===== src/rtl/rrc_polyphase_tx_filter.sv =====
// Multi-channel polyphase pulse-shaping interpolator: one symbol per channel
// every OS accepted samples, one filtered output sample per accepted strobe.
module rrc_polyphase_tx_filter #(
  parameter int unsigned OS        = 4,
  parameter int unsigned TAPS      = 6,
  parameter int unsigned S_COEF    = 8,
  parameter int unsigned S_IN      = 2,
  parameter int unsigned N_CH      = 2,
  parameter int unsigned S_OUT     = 10,
  parameter int unsigned OUT_SHIFT = 0,
  parameter int unsigned AW        = $clog2(TAPS * OS)
) (
  input  logic                    clock,
  input  logic                    i_reset,
  input  logic                    i_enable,
  input  logic                    i_clear,
  input  logic                    i_valid,
  input  logic [N_CH*S_IN-1:0]    i_symbols,
  input  logic                    i_coef_we,
  input  logic [AW-1:0]           i_coef_addr,
  input  logic [S_COEF-1:0]       i_coef_data,
  output logic [N_CH*S_OUT-1:0]   o_data,
  output logic                    o_valid,
  output logic [N_CH-1:0]         o_sat
);

  localparam int unsigned NCOEF  = TAPS * OS;
  localparam int unsigned PW     = (OS > 1) ? $clog2(OS) : 1;
  localparam int unsigned W_FULL = S_COEF + S_IN + $clog2(TAPS) + 1;
  // One extra bit so the rounding offset can never wrap the sum
  localparam int unsigned W_ACC  = W_FULL + 1;
  localparam int unsigned RND_I  = (2 ** OUT_SHIFT) / 2;
  localparam logic signed [W_ACC-1:0] SAT_MAX = W_ACC'((2 ** (S_OUT - 1)) - 1);
  localparam logic signed [W_ACC-1:0] SAT_MIN = ~SAT_MAX;

  logic [PW-1:0]             phase_q, phase_d;
  logic signed [S_IN-1:0]    hist_q [N_CH][TAPS];
  logic signed [S_IN-1:0]    hist_d [N_CH][TAPS];
  logic signed [S_COEF-1:0]  coef_q [NCOEF];
  logic signed [S_COEF-1:0]  coef_d [NCOEF];
  logic                      acc_s1_q, acc_s1_d;
  logic [PW-1:0]             ph_s1_q, ph_s1_d;
  logic [N_CH*S_OUT-1:0]     data_q, data_d;
  logic                      valid_q, valid_d;
  logic [N_CH-1:0]           sat_q, sat_d;
  logic                      accept_c;
  logic signed [W_FULL-1:0]  sum_c;
  logic signed [W_ACC-1:0]   rnd_c;
  logic [AW-1:0]             idx_c;

  assign accept_c = i_enable & i_valid & ~i_clear;

  // Front end: phase counter, symbol history, coefficient RAM, stage-1 phase capture
  always_comb begin
    phase_d  = phase_q;
    hist_d   = hist_q;
    coef_d   = coef_q;
    acc_s1_d = accept_c;
    ph_s1_d  = phase_q;

    if (i_coef_we && (32'(i_coef_addr) < NCOEF)) begin
      coef_d[i_coef_addr] = i_coef_data;
    end

    if (i_clear) begin
      phase_d = '0;
      for (int c = 0; c < N_CH; c++) begin
        for (int k = 0; k < TAPS; k++) begin
          hist_d[c][k] = '0;
        end
      end
    end else if (!i_enable) begin
      phase_d = '0;
    end else if (i_valid) begin
      if (phase_q == '0) begin
        for (int c = 0; c < N_CH; c++) begin
          for (int k = 1; k < TAPS; k++) begin
            hist_d[c][k] = hist_q[c][k-1];
          end
          hist_d[c][0] = $signed(i_symbols[c*S_IN +: S_IN]);
        end
      end
      phase_d = (phase_q == PW'(OS - 1)) ? '0 : phase_q + PW'(1);
    end
  end

  // Front-end state registers
  always_ff @(posedge clock or negedge i_reset) begin
    if (!i_reset) begin
      phase_q  <= '0;
      acc_s1_q <= 1'b0;
      ph_s1_q  <= '0;
      for (int c = 0; c < N_CH; c++) begin
        for (int k = 0; k < TAPS; k++) begin
          hist_q[c][k] <= '0;
        end
      end
      for (int n = 0; n < NCOEF; n++) begin
        coef_q[n] <= '0;
      end
    end else begin
      phase_q  <= phase_d;
      acc_s1_q <= acc_s1_d;
      ph_s1_q  <= ph_s1_d;
      hist_q   <= hist_d;
      coef_q   <= coef_d;
    end
  end

  // Output stage: polyphase dot product, round half up, saturate; hold between strobes
  always_comb begin
    data_d  = data_q;
    sat_d   = sat_q;
    valid_d = acc_s1_q;
    sum_c   = '0;
    rnd_c   = '0;
    idx_c   = '0;
    if (acc_s1_q) begin
      for (int c = 0; c < N_CH; c++) begin
        sum_c = '0;
        for (int k = 0; k < TAPS; k++) begin
          idx_c = AW'(k * OS) + AW'(ph_s1_q);
          sum_c = sum_c + W_FULL'(coef_q[idx_c]) * W_FULL'(hist_q[c][k]);
        end
        rnd_c = ($signed(W_ACC'(sum_c)) + $signed(W_ACC'(RND_I))) >>> OUT_SHIFT;
        if (rnd_c > SAT_MAX) begin
          data_d[c*S_OUT +: S_OUT] = S_OUT'(SAT_MAX);
          sat_d[c]                 = 1'b1;
        end else if (rnd_c < SAT_MIN) begin
          data_d[c*S_OUT +: S_OUT] = S_OUT'(SAT_MIN);
          sat_d[c]                 = 1'b1;
        end else begin
          data_d[c*S_OUT +: S_OUT] = S_OUT'(rnd_c);
          sat_d[c]                 = 1'b0;
        end
      end
    end
  end

  // Output registers
  always_ff @(posedge clock or negedge i_reset) begin
    if (!i_reset) begin
      data_q  <= '0;
      valid_q <= 1'b0;
      sat_q   <= '0;
    end else begin
      data_q  <= data_d;
      valid_q <= valid_d;
      sat_q   <= sat_d;
    end
  end

  assign o_data  = data_q;
  assign o_valid = valid_q;
  assign o_sat   = sat_q;

endmodule


===== config.mk =====
export PLATFORM = ihp-sg13g2
export DESIGN_NAME = rrc_polyphase_tx_filter
export DESIGN_NICKNAME = d
export VERILOG_FILES = /design/src/rtl/rrc_polyphase_tx_filter.sv
export SDC_FILE = /design/constraint.sdc
export NUM_CORES = 1
export LEC_CHECK = 0
export ABC_CLOCK_PERIOD_IN_PS = 5900
export BUFFER_PORTS_ARGS = -buffer_cell sg13g2_buf_4
export CORE_ASPECT_RATIO = 1.2
export CORE_UTILIZATION = 55
export CTS_CLUSTER_SIZE = 8
export DETAILED_ROUTE_END_ITERATION = 6
export PLACE_DENSITY = 0.71
export SKIP_LAST_GASP = 1
export SLEW_MARGIN = 20
export SYNTH_ARGS = -nofsm -noshare
export SYNTH_HDL_FRONTEND = slang
export SYNTH_SLANG_ARGS = --single-unit

===== constraint.sdc =====
create_clock -name clock -period 5.9 [get_ports clock]
set_input_delay 0.295 -clock clock [delete_from_list [all_inputs] [get_ports clock]]
set_output_delay 0.295 -clock clock [all_outputs]
set_load 0.005 [all_outputs]

# Yosys cells after proc, flatten, opt, wreduce, memory -nomap -nowiden
# Index checks and enable logic that the tools add are counted.
# totals
ff_bits,244
latch_bits,0
ramBits,0
mem_bits_ro,0
in_bits,23
output_inout_bits,23
word_cells,139
n_memories,0
# classes
n_addsub,16
mul,12
n_div,0
n_lt_le_gt_ge,13
eq_ne,2
shift,0
muxes,37
n_bitwise,10
n_reduce_logical,7
# op_table
operator,n
$bmux 8 s5,6
$bwmux 192,1
$mul 8x2->10,12
$mux 8,13
$mux 24,4
$ge 6x6->1 const B,7
$demux 8 s5,1
$mux 10,4
$not 5->6,5
$add 13x10->14,2
$add 14x10->14,2
$gt 14x10->1 const B,2
$lt 14x10->1 const B,2
$add 12x10->13,2
$add 11x10->12,2
$add 10x10->11,2
$add 4x2->5 const A,2
$add 5x2->5 const A,2
$mux 2,4
$lt 6x1->1 const B,1
$not 2->6,1
$not 4->6,1
$reduce_bool 2->1,3
$lt 5x5->1 const B,1
10 further kinds,15

# Logic depth before layout (Yosys ltp)
# Gate-level depths: netlist (run 1).
# logic_depth
depth_word,14
ltp_mapped,32
ltp_nobuf,22

# Worst setup path before layout (run 1)
# OpenSTA, ideal clock, no wires.
# synth_path
path_kind,register to register
from,reg ph_s1_q[0]
to,reg sat_q[0] (netlist: o_sat[0])
setup_ns,0.122
t_arrival_ns,3.666
required_ns,5.778
slack_ns,2.112
stages_incl_launch_ff,30
n_path_buf,7
period_less_slack_ns,3.788
cell_sequence,dfrbpq_1 buf_16 buf_16 mux4_1 buf_4 nand2b_2 xnor2_1 mux2_1 and4_1 or3_1 and4_1 nor4_2 buf_4 nor4_1 or4_1 buf_4 o21ai_1 a22oi_1 buf_4 nor3_2 a221oi_1 nor4_2 o21ai_1 a21oi_2 nor4_2 a21oi_2 a21oi_2 nor4_2 buf_8 o21ai_1
# synth_via
elab_chain_len,14
word_cells_on_any_way,44
cone_classes,add/sub (10); mul (6); order compare (2); mux (20); bitwise (6)
# synth_lines
item,line_no,rtl
start: declaration,42,"logic [PW-1:0] ph_s1_q, ph_s1_d;"
start signal: assignment,104,ph_s1_q <= ph_s1_d;
$add 3x2->4,122,idx_c = AW'(k * OS) + AW'(ph_s1_q);
$not 4->6 (implied by the code),123,sum_c = sum_c + W_FULL'(coef_q[idx_c]) * W_FULL'(hist_q[c][k]);
$bmux 8 s5,123,
$mux 8 (implied by the code) (2 in a row),123,
$mul 8x2->10,123,
$add 10x10->11,123,
$add 11x10->12,123,
$add 12x10->13,123,
$add 13x10->14,123,
$add 14x10->14 *,123,
$lt 14x10->1,129,end else if (rnd_c < SAT_MIN) begin
$mux 1,129,
$mux 1 *,126,if (rnd_c > SAT_MAX) begin
end signal: assignment,149,sat_q <= sat_d;
end: declaration,45,"logic [N_CH-1:0] sat_q, sat_d;"
# Every way passes the cells marked *; elsewhere a longest branch is shown, timed or not. The select of a mux whose other input is x is not followed.
# A chain may end at the register's enable or synchronous reset.

# Worst setup path after layout (run 1)
# layout_path
from,reg ph_s1_q[0]
to,reg data_q[3] (netlist: o_data[3])
# layout_via
elab_chain_len,14
word_cells_on_any_way,44
cone_classes,add/sub (10); mul (6); order compare (2); mux (20); bitwise (6)
# layout_lines
item,line_no,rtl
$add 3x2->4,122,
$not 4->6 (implied by the code),123,
$bmux 8 s5,123,
$mux 8 (implied by the code) (2 in a row),123,
$mul 8x2->10,123,
$add 10x10->11,123,
$add 11x10->12,123,
$add 12x10->13,123,
$add 13x10->14,123,
$add 14x10->14 *,123,
$lt 14x10->1,129,
$mux 10,129,
$mux 10 *,126,
end signal: assignment,147,data_q <= data_d;
end: declaration,43,"logic [N_CH*S_OUT-1:0] data_q, data_d;"
# Marked as above.

==> results by group, run 1 <==
Timing
  • RSZ-0062 raised after global routing: false
  • Final Setup Violations: 0
  • Post-layout min period: around 5.0 ns
  • Final worst slack: 0.9219 ns
  • Pins over their fanout limit: 0
  • Worst slew pin tran: around 1.2 ns
  • Final hold viol count: 0
  • Fin Clk Skew: ~0.011 ns
  • Share of the clock period used by the worst path after layout: 84.37%
  • Headroom to the max-slew limit: 53.88%
  • Max-slew violation count: 0
  • Max Freq: 200.9 MHz
  • Aggregate negative setup slack: 0 ns

Worst setup path
  • Biggest cell delay along the critical path: about 0.42 ns
  • Peak fanout along the critical path: 8
  • Kind of start point of the critical path: flop
  • Setup crit end kind: flop
  • Cell type of the slowest stage on the worst timing path: sg13g2_mux4_1
  • Critical path class: reg -> reg
  • Arrival time of the worst setup path: roughly 5.1 ns
  • Critical Path RT: 6.03 ns

Global route
  • Total global routing track utilization: a little over a tenth
  • Most utilized layer in the global route result: Metal2
  • Pin count of the biggest net entering global routing: 9
  • Number of antenna violations at the first check in global routing: 0
  • Grt Metal3 use: between 10% and 20%
  • Metal4 capacity usage during global routing: between 1 and 1.5%
  • GR Overflow Total: 0
  • Global-route wire length before repair: 106.9 mm
  • Via count of the first global-routing pass: ~16000
  • Global Route Metal2 Usage: between 20% and 30%

Cells and area
  • Final-layout fill cell count: ~3500
  • Layout Area Growth over Synthesis: 4.053%
  • Final core area utilization: between 50% and 60%
  • Fin cells: about 2400
  • Count of antenna diodes in the layout: 0
  • Layout net count: 2428
  • Fraction of layout instances using a drive strength above 1: around 5.6%

Outcome
  • Outcome: completed

Hold path
  • Hold/Removal Path Class: in -> reg

Floorplanning
  • Vertical die dimension: 316.8 microns
  • Starting density of the core: 55.54%
  • DIE AREA: between 0.08 and 0.09 sq mm
  • Die Span X: about 270 microns
  • Cell Rows: 74
  • Top Ports: 46
  • Well Taps: 0
  • Core outline area: roughly 0.066 sq mm

Power and ir drop
  • Worst supply voltage drop on vdd: between 0.002 and 0.0025 V
  • Cell area power density: approximately 130 mW/mm^2
  • Post-layout total power: between 4000 and 5000 uW
  • Lkg Pwr: ~2.0 uW

Clock network
  • Number of resized instances in the post-cts repair step: 0
  • H-tree levels: 3
  • Number of buffers inserted by post-CTS setup repair: 0
  • Maximum buffer depth of the clock tree: 3
  • Cell chosen for the clock root: sg13g2_buf_16
  • Cts hold-fix bufs: 0
  • Clock slew at the register clock pins of the worst setup and hold paths: around 0.03 ns
  • Clock sinks: 244
  • Total CTS buffers: 40
  • Clock tree from TritonCTS: done
  • Clk Latency, worst-skew pair: roughly 0.26 ns

Drt
  • DRC violation count after routing: 0
  • Vias after detailed routing: roughly 16000
  • Drt first pass iters: 5
  • Routed wire length per instance: 28.60 microns
  • Metal4 Routed Length: 4.411 mm
  • Metal3 routed wirelength: 28.66 mm
  • Vias per cell: 6.727
  • Final Routed Wirelength: a little under 70 mm
  • DRT Metal2 WL: around 36 mm
  • Initial drt markers: around 960
  • Remaining number of nets flagged by the antenna check after routing: 0

Placed design
  • Sum of net half-perimeters after detailed placement: between 50 and 60 mm
  • Buffers on Ports: 45
  • Number of placed cells counting well taps: ~2400
  • RD Place Congestion: 0.4935
  • Worst setup slack after placement: between 0.9 and 1 ns

Run
  • Maxcap violations: 0

Logic synthesis
  • Synthesized netlist net count: ~2400
  • Total of warnings raised by yosys: 1
  • Flip-flop and latch count after synthesis: 244
  • Mapped Area: approximately 0.036 sq mm
  • Cell type with the highest aggregate area in the netlist: sg13g2_dfrbpq_1
  • Area contributors post-synth: sg13g2_dfrbpq_1, sg13g2_xnor2_1, sg13g2_mux2_1
  • Count of distinct cell types in the synthesized netlist: 40
  • Sequential fraction of the synthesis area: between 30% and 40%
  • Synthesized area per cell: around 15 sq um
  • Post-synthesis instance total: about 2400
  • Proportion of netlist area held by the largest area contributor: between 30% and 40%
## power by group
part           switching (uW)  internal [uW]  total [uW]
Combinational             319            327         647
Sequential               95.0           2590        2680
Clock                     500           1020        1530
## flip-flops by register name (all words and copies together) (netlist names)
signal    flops
acc_s1_q      1
coef_q      192
hist_q       24
o_data       20
o_sat         2
o_valid       1
ph_s1_d       2
ph_s1_q       2
## layer usage
layer	part of all wire, %	vias to the layer above
Metal2	52	7416
Metal1	-	8288
Metal3	42	476
Metal4	6.4	4
Metal5	0.029	-
## cell families (layout without fill, tap and decap cells)
family | after synthesis | after routing | synth area share (%)
simple gates | 836 | 836 | 19.15
compound gates | 424 | 424 | 11.57
xor+xnor | 359 | 359 | 14.32
buf+inv | 286 | 283 | 6.517
mux | 260 | 260 | 15.60
flops | 244 | 244 | 32.85
## path summary, 6_finish.rpt
path | cells after the start | start | slack, ns | end
max reg2reg | 25 | ph_s1_q[0] | 0.92 | o_data[3]
min | 3 | i_valid | 0.20 | acc_s1_q
max in group asynchronous | 6 | i_reset | 4.36 | hist_q[14]
max | 25 | ph_s1_q[0] | 0.92 | o_data[3]
min in group asynchronous | 2 | i_reset | 0.45 | coef_q[127]
min reg2reg | 0 | ph_s1_d[1] | 0.25 | ph_s1_q[1]
## final cells by class
class / instances / area [sq um] / area share [%]
multi-input cells: 1879 / 22070 / 58.27
clock buffers: 42 / 1883 / 4.974
flip-flops and latches: 244 / 11950 / 31.57
clock inverters: 1 / 5.443 / 0.01437
inverters: 66 / 359.3 / 0.9487
repair buffers: 174 / 1598 / 4.221
## synth_stat cells (all sizes together)
| cell | n |
|---|---|
| mux2 | 212 |
| nand3b | 1 |
| or2 | 31 |
| a221oi | 18 |
| nor3 | 26 |
| a22oi | 21 |
| o21ai | 196 |
| xor2 | 71 |
| nor2b | 33 |
| nor2 | 184 |
| mux4 | 48 |
| nand3 | 25 |
| a21o | 42 |
| a21oi | 147 |
| and3 | 7 |
| dfrbpq | 244 |
| nand2 | 340 |
| nand2b | 102 |
| nor4 | 18 |
| and2 | 32 |
| and4 | 10 |
| inv | 66 |
| or4 | 4 |
| buf | 220 |
| nand4 | 13 |
| xnor2 | 288 |
| or3 | 10 |
## per-stage QoR
step | hold WS (ns) | cell area (sq um)
floorplan | 0.1911 | 36390
global placement | 0.2541 | 35980
detailed placement | 0.2444 | 35980
CTS | 0.1651 | 37870
global route | 0.1663 | 37870
finish | 0.1986 | 37870
## placed cells by master (no fill, tap or decap), drive strengths merged, types with 42 or more instances in the layout
cell / instances
xnor2: 288
a21oi: 147
a21o: 42
o21ai: 196
nand2b: 102
nor2: 184
nand2: 340
buf: 216
mux2: 212
xor2: 71
mux4: 48
inv: 67
dfrbpq: 244
## worst max-delay path, delay by kind of cell, from the launching register on
| family | cells | cell delay [ns] |
|---|---|---|
| xor gates and xnor gates | 1 | 0.17 |
| muxes | 2 | 0.65 |
| and+or+nand+nor | 11 | 1.95 |
| buffers and inverters | 3 | 0.72 |
| DFF | 1 | 0.30 |
| AOI/OAI and AO/OA | 8 | 1.04 |
No activity file was read; power rests on OpenSTA's default activity.
==> run 2: changes to the inputs <==
Settings changed: ABC_CLOCK_PERIOD_IN_PS 5900 to 4800.
Clock period 5.9 ns to 4.8 ns, I/O delays scaled along.
==> run 2 against run 1 <==
  * Maximum frequency up 12%
  * Sequential power increased by 23%
  * Setup slack lost 0.55 ns
  * Register-to-register slack got worse by 0.55 ns
  * Clock power increased by 23%
  * Critical path depth up 2
  * Total power up 23%
  * Via count increased by 2.1%
  * Non-clock buffer count increased by 40
  * Clock skew is essentially flat
  * Utilization rose by 0.65 points
  * Critical endpoint is now o_sat[0]
  * Largest power group unchanged
==> results by group, run 2 (same netlist as run 1, synthesis figures left out) <==
Floorplanning
  • DIE AREA: 0.08547 sq mm (unchanged)
  • Vertical die dimension: 316.8 microns (unchanged)
  • Top Ports: 46 (unchanged)
  • Starting density of the core: 55.54% (unchanged)
  • Cell Rows: 74 (unchanged)
  • Core outline area: 0.06552 sq mm (unchanged)
  • Die Span X: 269.8 microns (unchanged)
  • Well Taps: 0 (unchanged)

Cells and area
  • Commonest non-fill, non-tap cell in the layout: sg13g2_nand2_1
  • Layout Area Growth over Synthesis: 5.225%
  • Fraction of layout instances using a drive strength above 1: 6.296% (+0.69 points)
  • Final-layout fill cell count: 3484 (+0.93%)
  • Area of the multi-input gates: 0.02207 sq mm (about the same)
  • Top library cells by usage in the layout, fill and taps aside: sg13g2_nand2_1, sg13g2_xnor2_1, sg13g2_dfrbpq_1, sg13g2_mux2_1, sg13g2_o21ai_1
  • Count of antenna diodes in the layout: 0 (unchanged)
  • Layout net count: 2468 (+1.6%)
  • Register Area: 0.01196 sq mm (about the same)
  • Number of flip-flops under the largest register name: 192 (unchanged)
  • Most flops, register: coef_q

Global route
  • Number of antenna violations at the first check in global routing: 0 (unchanged)
  • GR Overflow Total: 0 (unchanged)
  • Total global routing track utilization: 10.59% (+0.083 points)
  • Global-route wire length before repair: 107.4 mm (+0.52%)
  • Pin count of the biggest net entering global routing: 9 (unchanged)
  • Via count of the first global-routing pass: 16050 (-0.42%)

Timing
  • Worst slew pin tran: 1.154 ns (-0.002449 ns)
  • Final hold viol count: 0 (unchanged)
  • Post-layout min period: 4.433 ns (-0.5451 ns)
  • Aggregate negative setup slack: 0 ns (unchanged)
  • Worst hold slack: 0.1226 ns (-0.07596 ns)
  • Final Setup Violations: 0 (unchanged)
  • Fin Clk Skew: 0.01099 ns (+0.00002170 ns)
  • Pins over their fanout limit: 0 (unchanged)
  • Share of the clock period used by the worst path after layout: 92.35% (+8.0 points)
  • Headroom to the max-slew limit: 53.97% (+0.098 points)
  • Max-slew violation count: 0 (unchanged)
  • RSZ-0062 raised after global routing: false
  • Max Freq: 225.6 MHz (+12%)

Clock network
  • Maximum buffer depth of the clock tree: 3 (unchanged)
  • Cts hold-fix bufs: 0 (unchanged)
  • Total CTS buffers: 40 (unchanged)
  • Cell chosen for the clock root: sg13g2_buf_16
  • Clock tree from TritonCTS: done
  • H-tree levels: 3 (unchanged)
  • Clock slew at the register clock pins of the worst setup and hold paths: 0.03 ns (about the same)
  • Clock sinks: 244 (unchanged)
  • Clk Latency, worst-skew pair: 0.26 ns (about the same)

Outcome
  • Outcome: completed

Drt
  • Final Routed Wirelength: 70.22 mm (+2.0%)
  • Metal3 routed wirelength: 29.13 mm (+1.6%)
  • Metal4 Routed Length: 4.566 mm (+3.5%)
  • DRC violation count after routing: 0 (unchanged)
  • Remaining number of nets flagged by the antenna check after routing: 0 (unchanged)
  • Vias after detailed routing: 16520 (+2.1%)
  • Drt first pass iters: 5 (unchanged)
  • Vias per cell: 6.755 (+0.42%)
  • Initial drt markers: 959 (-0.21%)
  • DRT Metal2 WL: 36.49 mm (+2.1%)
  • Routed wire length per instance: 28.71 microns (+0.36%)

Power and ir drop
  • Worst supply voltage drop on vdd: 0.003236 V (+57%)
  • Lkg Pwr: 1.930 uW (-1.5%)
  • Cell area power density: 156.5 mW/mm^2 (+22%)

Worst setup path
  • Arrival time of the worst setup path: 4.57 ns (-0.54 ns)
  • Critical Path RT: 4.94 ns (-1.09 ns)
  • Setup crit end kind: flop
  • Critical path class: reg -> reg
  • Peak fanout along the critical path: 8 (unchanged)
  • Kind of start point of the critical path: flop
  • FF-to-FF path depth: 27 (+8.0%)

Placed design
  • RD Place Congestion: 0.4750 (-3.7%)
  • Buffers on Ports: 45 (unchanged)
  • Sum of net half-perimeters after detailed placement: 56.60 mm (+0.78%)

Hold path
  • Number of instances on the worst hold path: 2 (-1)
  • Hold/Removal Path Class: in -> reg

Run
  • Maxcap violations: 0 (unchanged)
[run 2: routing by layer]
metal,track usage (%),part of all wire [%],vias to the layer above
Metal2,27.12,52,7623
Metal5,0,0.038,-
Metal3,15.74,41,524
Metal4,0.8029,6.5,4
Metal1,-,-,8371
[run 2: repair_timing]
| action | CTS | global route |
|---|---|---|
| setup buffers | 0 | 23 |
| setup endpoints to repair | 0 | 19 |
| resized for setup | 0 | 8 |
[run 2: area by class of cell]
type                       count  area share [%]
clock buffer                  42           4.918
sequential                   244           31.22
inverter                      66          0.9382
clock inverter                 1         0.01421
timing repair buffer         214           5.274
multi-input combinational   1879           57.64
[run 2: worst paths after layout]
| path | start | to | slack (ns) |
|---|---|---|---|
| worst max-delay path | ph_s1_q[0] | o_sat[0] | 0.37 |
| worst min-delay path | i_clear | hist_q[22] | 0.12 |
| worst max register to register | ph_s1_q[0] | o_sat[0] | 0.37 |
| worst min register to register | ph_s1_d[1] | ph_s1_q[1] | 0.22 |
| max in group asynchronous | i_reset | coef_q[83] | 3.27 |
| min in group asynchronous | i_reset | coef_q[125] | 0.18 |
[run 2: report_power, final]
part           internal (uW)  total, uW  switching (uW)
Combinational            419        817             398
Sequential              3180       3300             116
Clock                   1260       1880             620
[run 2: per-stage QoR]
step           utilization (%)  worst slack (ns)  instances  cell area (sq um)  total power [uW]
6_report                 58.44            0.3670       2446              38290              5993
2_1_floorplan                -             1.012       2409              36390              3834
3_5_place_dp             55.21            0.1034       2380              36170              4120
5_1_grt                  58.44           0.01647       2446              38290              6178
3_3_place_gp             55.21            0.2557       2380              36170              4093
4_1_cts                  58.09            0.1025       2423              38060              5999
[run 2: critical path, cell delays in order (launching register included)]
cell and delay [ns]:
sg13g2_dfrbpq_2 0.25, sg13g2_buf_8 0.13, sg13g2_buf_4 0.12, sg13g2_buf_4 0.17, sg13g2_mux4_1 0.34, sg13g2_nand2_1 0.11, sg13g2_xnor2_1 0.11, sg13g2_xnor2_1 0.14
sg13g2_xor2_1 0.21, sg13g2_xor2_1 0.16, sg13g2_xnor2_1 0.14, sg13g2_or3_1 0.18, sg13g2_a221oi_1 0.12, sg13g2_or4_2 0.29, sg13g2_xnor2_1 0.15, sg13g2_a22oi_1 0.17
sg13g2_buf_1 0.12, sg13g2_nor4_1 0.15, sg13g2_nor4_1 0.09, sg13g2_nor4_2 0.23, sg13g2_o21ai_1 0.13, sg13g2_a21oi_2 0.15, sg13g2_nor4_2 0.08, sg13g2_a21oi_2 0.08
sg13g2_a21oi_2 0.07, sg13g2_nor4_2 0.18, sg13g2_buf_4 0.19, sg13g2_o21ai_1 0.06
==> run 3: changes to the inputs <==
Settings changed: CTS_BUF_LIST from default to sg13g2_buf_2.
==> run 3 against run 2 <==
  * Cell count grew 2.9%
  * Highest routed layer unchanged
  * Maximum frequency shrank 0.40%
  * Critical endpoint is now o_data[14]
  * Via count grew 1.2%
  * Count of clock-buffer cells in the layout is 23 higher
==> results by group, run 3 (same netlist as run 1, synthesis figures left out) <==
Outcome
  • Outcome: completed

Global route
  • Total global routing track utilization: 10.59% (about the same)
  • Number of antenna violations at the first check in global routing: 0 (unchanged)
  • GR Overflow Total: 0 (unchanged)
  • Global-route wire length before repair: 107.5 mm (about the same)
  • Via count of the first global-routing pass: 16210 (+0.98%)
  • Pin count of the biggest net entering global routing: 9 (unchanged)

Hold path
  • Hold/Removal Path Class: reg -> reg
  • Number of instances on the worst hold path: 0 (-2)

Timing
  • Share of the clock period used by the worst path after layout: 92.72% (+0.37 points)
  • Final hold viol count: 0 (unchanged)
  • Fin Clk Skew: 0.04259 ns (+0.03160 ns)
  • Aggregate negative setup slack: 0 ns (unchanged)
  • Pins over their fanout limit: 0 (unchanged)
  • RSZ-0062 raised after global routing: false
  • Max Freq: 224.7 MHz (-0.40%)
  • Post-layout min period: 4.451 ns (+0.01778 ns)
  • Max-slew violation count: 0 (unchanged)
  • Headroom to the max-slew limit: 52.79% (-1.2 points)
  • Final Setup Violations: 0 (unchanged)
  • Worst slew pin tran: 1.184 ns (+0.02975 ns)

Cells and area
  • Number of flip-flops under the largest register name: 192 (unchanged)
  • Fraction of layout instances using a drive strength above 1: 7.228% (+0.93 points)
  • Fin cells: 2518 (+2.9%)
  • Layout net count: 2512 (+1.8%)
  • Most flops, register: coef_q
  • Layout Area Growth over Synthesis: 2.947%
  • Count of antenna diodes in the layout: 0 (unchanged)
  • Commonest non-fill, non-tap cell in the layout: sg13g2_nand2_1
  • Top library cells by usage in the layout, fill and taps aside: sg13g2_nand2_1, sg13g2_xnor2_1, sg13g2_dfrbpq_1, sg13g2_mux2_1, sg13g2_o21ai_1

Worst setup path
  • Setup crit end kind: flop
  • Critical path class: reg -> reg
  • Arrival time of the worst setup path: 4.80 ns (+0.23 ns)
  • Critical path destination: o_data[14]
  • Launching instance or port of the critical path: ph_s1_q[0]
  • FF-to-FF path depth: 27 (unchanged)
  • Reg2reg start: ph_s1_q[0]
  • Peak fanout along the critical path: 8 (unchanged)
  • Kind of start point of the critical path: flop
  • Critical Path RT: 5.15 ns (+0.21 ns)
  • Crit Reg-Reg Endpoint: o_data[14]
  • Reg-to-reg slack, setup: 0.35 ns (-0.02 ns)

Clock network
  • Cell chosen for the clock root: sg13g2_buf_2
  • Clk Latency, worst-skew pair: 0.49 ns (+0.23 ns)
  • Maximum buffer depth of the clock tree: 3 (unchanged)
  • Total CTS buffers: 65 (+63%)
  • Clock tree from TritonCTS: done
  • Clock sinks: 244 (unchanged)
  • Clock slew at the register clock pins of the worst setup and hold paths: 0.06 ns (+0.03 ns)
  • H-tree levels: 3 (unchanged)

Placed design
  • Sum of net half-perimeters after detailed placement: 56.60 mm (unchanged)
  • Number of placed cells counting well taps: 2380 (unchanged)
  • RD Place Congestion: 0.4750 (unchanged)
  • Buffers on Ports: 45 (unchanged)

Power and ir drop
  • Post-layout total power: 4898 uW (-18%)
  • Lkg Pwr: 1.934 uW (+0.22%)
  • Cell area power density: 130.8 mW/mm^2 (-16%)
  • Worst supply voltage drop on vdd: 0.001946 V (-40%)

Run
  • Maxcap violations: 0 (unchanged)

Drt
  • Vias per cell: 6.641 (-1.7%)
  • Vias after detailed routing: 16720 (+1.2%)
  • Remaining number of nets flagged by the antenna check after routing: 0 (unchanged)
  • Drt first pass iters: 5 (unchanged)
  • Routed wire length per instance: 27.89 microns (-2.9%)
  • DRC violation count after routing: 0 (unchanged)
  • Initial drt markers: 1059 (+10%)
  • Final Routed Wirelength: 70.22 mm (about the same)

Floorplanning
  • Vertical die dimension: 316.8 microns (unchanged)
  • DIE AREA: 0.08547 sq mm (unchanged)
  • Die Span X: 269.8 microns (unchanged)
  • Cell Rows: 74 (unchanged)
  • Starting density of the core: 55.54% (unchanged)
  • Top Ports: 46 (unchanged)
  • Core outline area: 0.06552 sq mm (unchanged)
  • Well Taps: 0 (unchanged)
-- run 3: worst min path at each step --
stage,slack (ns),to,from
after global placement,0.20,ph_s1_q[1],ph_s1_d[1]
final,0.22,ph_s1_q[1],ph_s1_d[1]
after global routing,0.17,coef_q[169],i_coef_addr[4]
after floorplan,0.19,o_valid,acc_s1_q
after detailed placement,0.21,ph_s1_q[1],ph_s1_d[1]
after CTS,0.21,coef_q[160],i_coef_addr[4]
-- run 3: metal layers --
metal	GRT usage, %	share of wire, %	wire length, microns	vias to the layer above
Metal1	-	-	-	8473
Metal4	0.8435	6.9	4877	12
Metal3	15.80	42	29210	569
Metal2	26.98	51	36080	7668
Metal5	0	0.080	56	-
-- run 3: through the flow --
stage / area [sq um] / setup WS [ns] / hold slack, ns / util (%)
after floorplan: 36390 / 1.012 / 0.1911 / -
after global placement: 36170 / 0.2557 / 0.2047 / 55.21
after detailed placement: 36170 / 0.1034 / 0.2130 / 55.21
after CTS: 37200 / 0.09134 / 0.2127 / 56.78
after global routing: 37460 / 0.03967 / 0.1662 / 57.18
final: 37460 / 0.3493 / 0.2224 / 57.18
-- run 3: final cells by class --
type | instances | area [sq um]
clock buffers | 65 | 589.7
clock inverters | 31 | 179.6
fillers | 3607 | 28060
inverters | 66 | 359.3
multi-input cells | 1879 | 22070
flip-flops and latches | 244 | 11960
repair buffers | 233 | 2310
-- run 3: timing repair --
action,4_1_cts,5_1_grt
setup buffers,0,26
hold buffers,16,0
endpoints found under the setup margin,0,20
gates resized for setup,0,8
hold endpoints to repair,41,0
-- run 3: report_power, final --
group	internal, uW	switching (uW)
Clock	286	518
Sequential	3150	114
Combinational	426	398
-- run 3: worst max-delay path, cell delays in order (launching register included) --
cell and delay [ns]:
sg13g2_dfrbpq_2 0.27, sg13g2_buf_8 0.13, sg13g2_buf_8 0.10, sg13g2_mux4_1 0.31, sg13g2_nor2_1 0.12, sg13g2_xnor2_1 0.13
sg13g2_xnor2_1 0.19, sg13g2_nor2b_1 0.22, sg13g2_xnor2_1 0.15, sg13g2_xnor2_1 0.18, sg13g2_xor2_1 0.16, sg13g2_xnor2_1 0.21
sg13g2_mux2_1 0.21, sg13g2_a22oi_1 0.20, sg13g2_buf_1 0.16, sg13g2_and2_1 0.11, sg13g2_nand2b_1 0.08, sg13g2_a221oi_1 0.09
sg13g2_buf_2 0.12, sg13g2_or4_1 0.21, sg13g2_and3_2 0.11, sg13g2_a221oi_1 0.21, sg13g2_a21oi_2 0.12, sg13g2_nor2_2 0.12
sg13g2_o21ai_1 0.09, sg13g2_buf_1 0.16, sg13g2_o21ai_1 0.07, sg13g2_o21ai_1 0.07
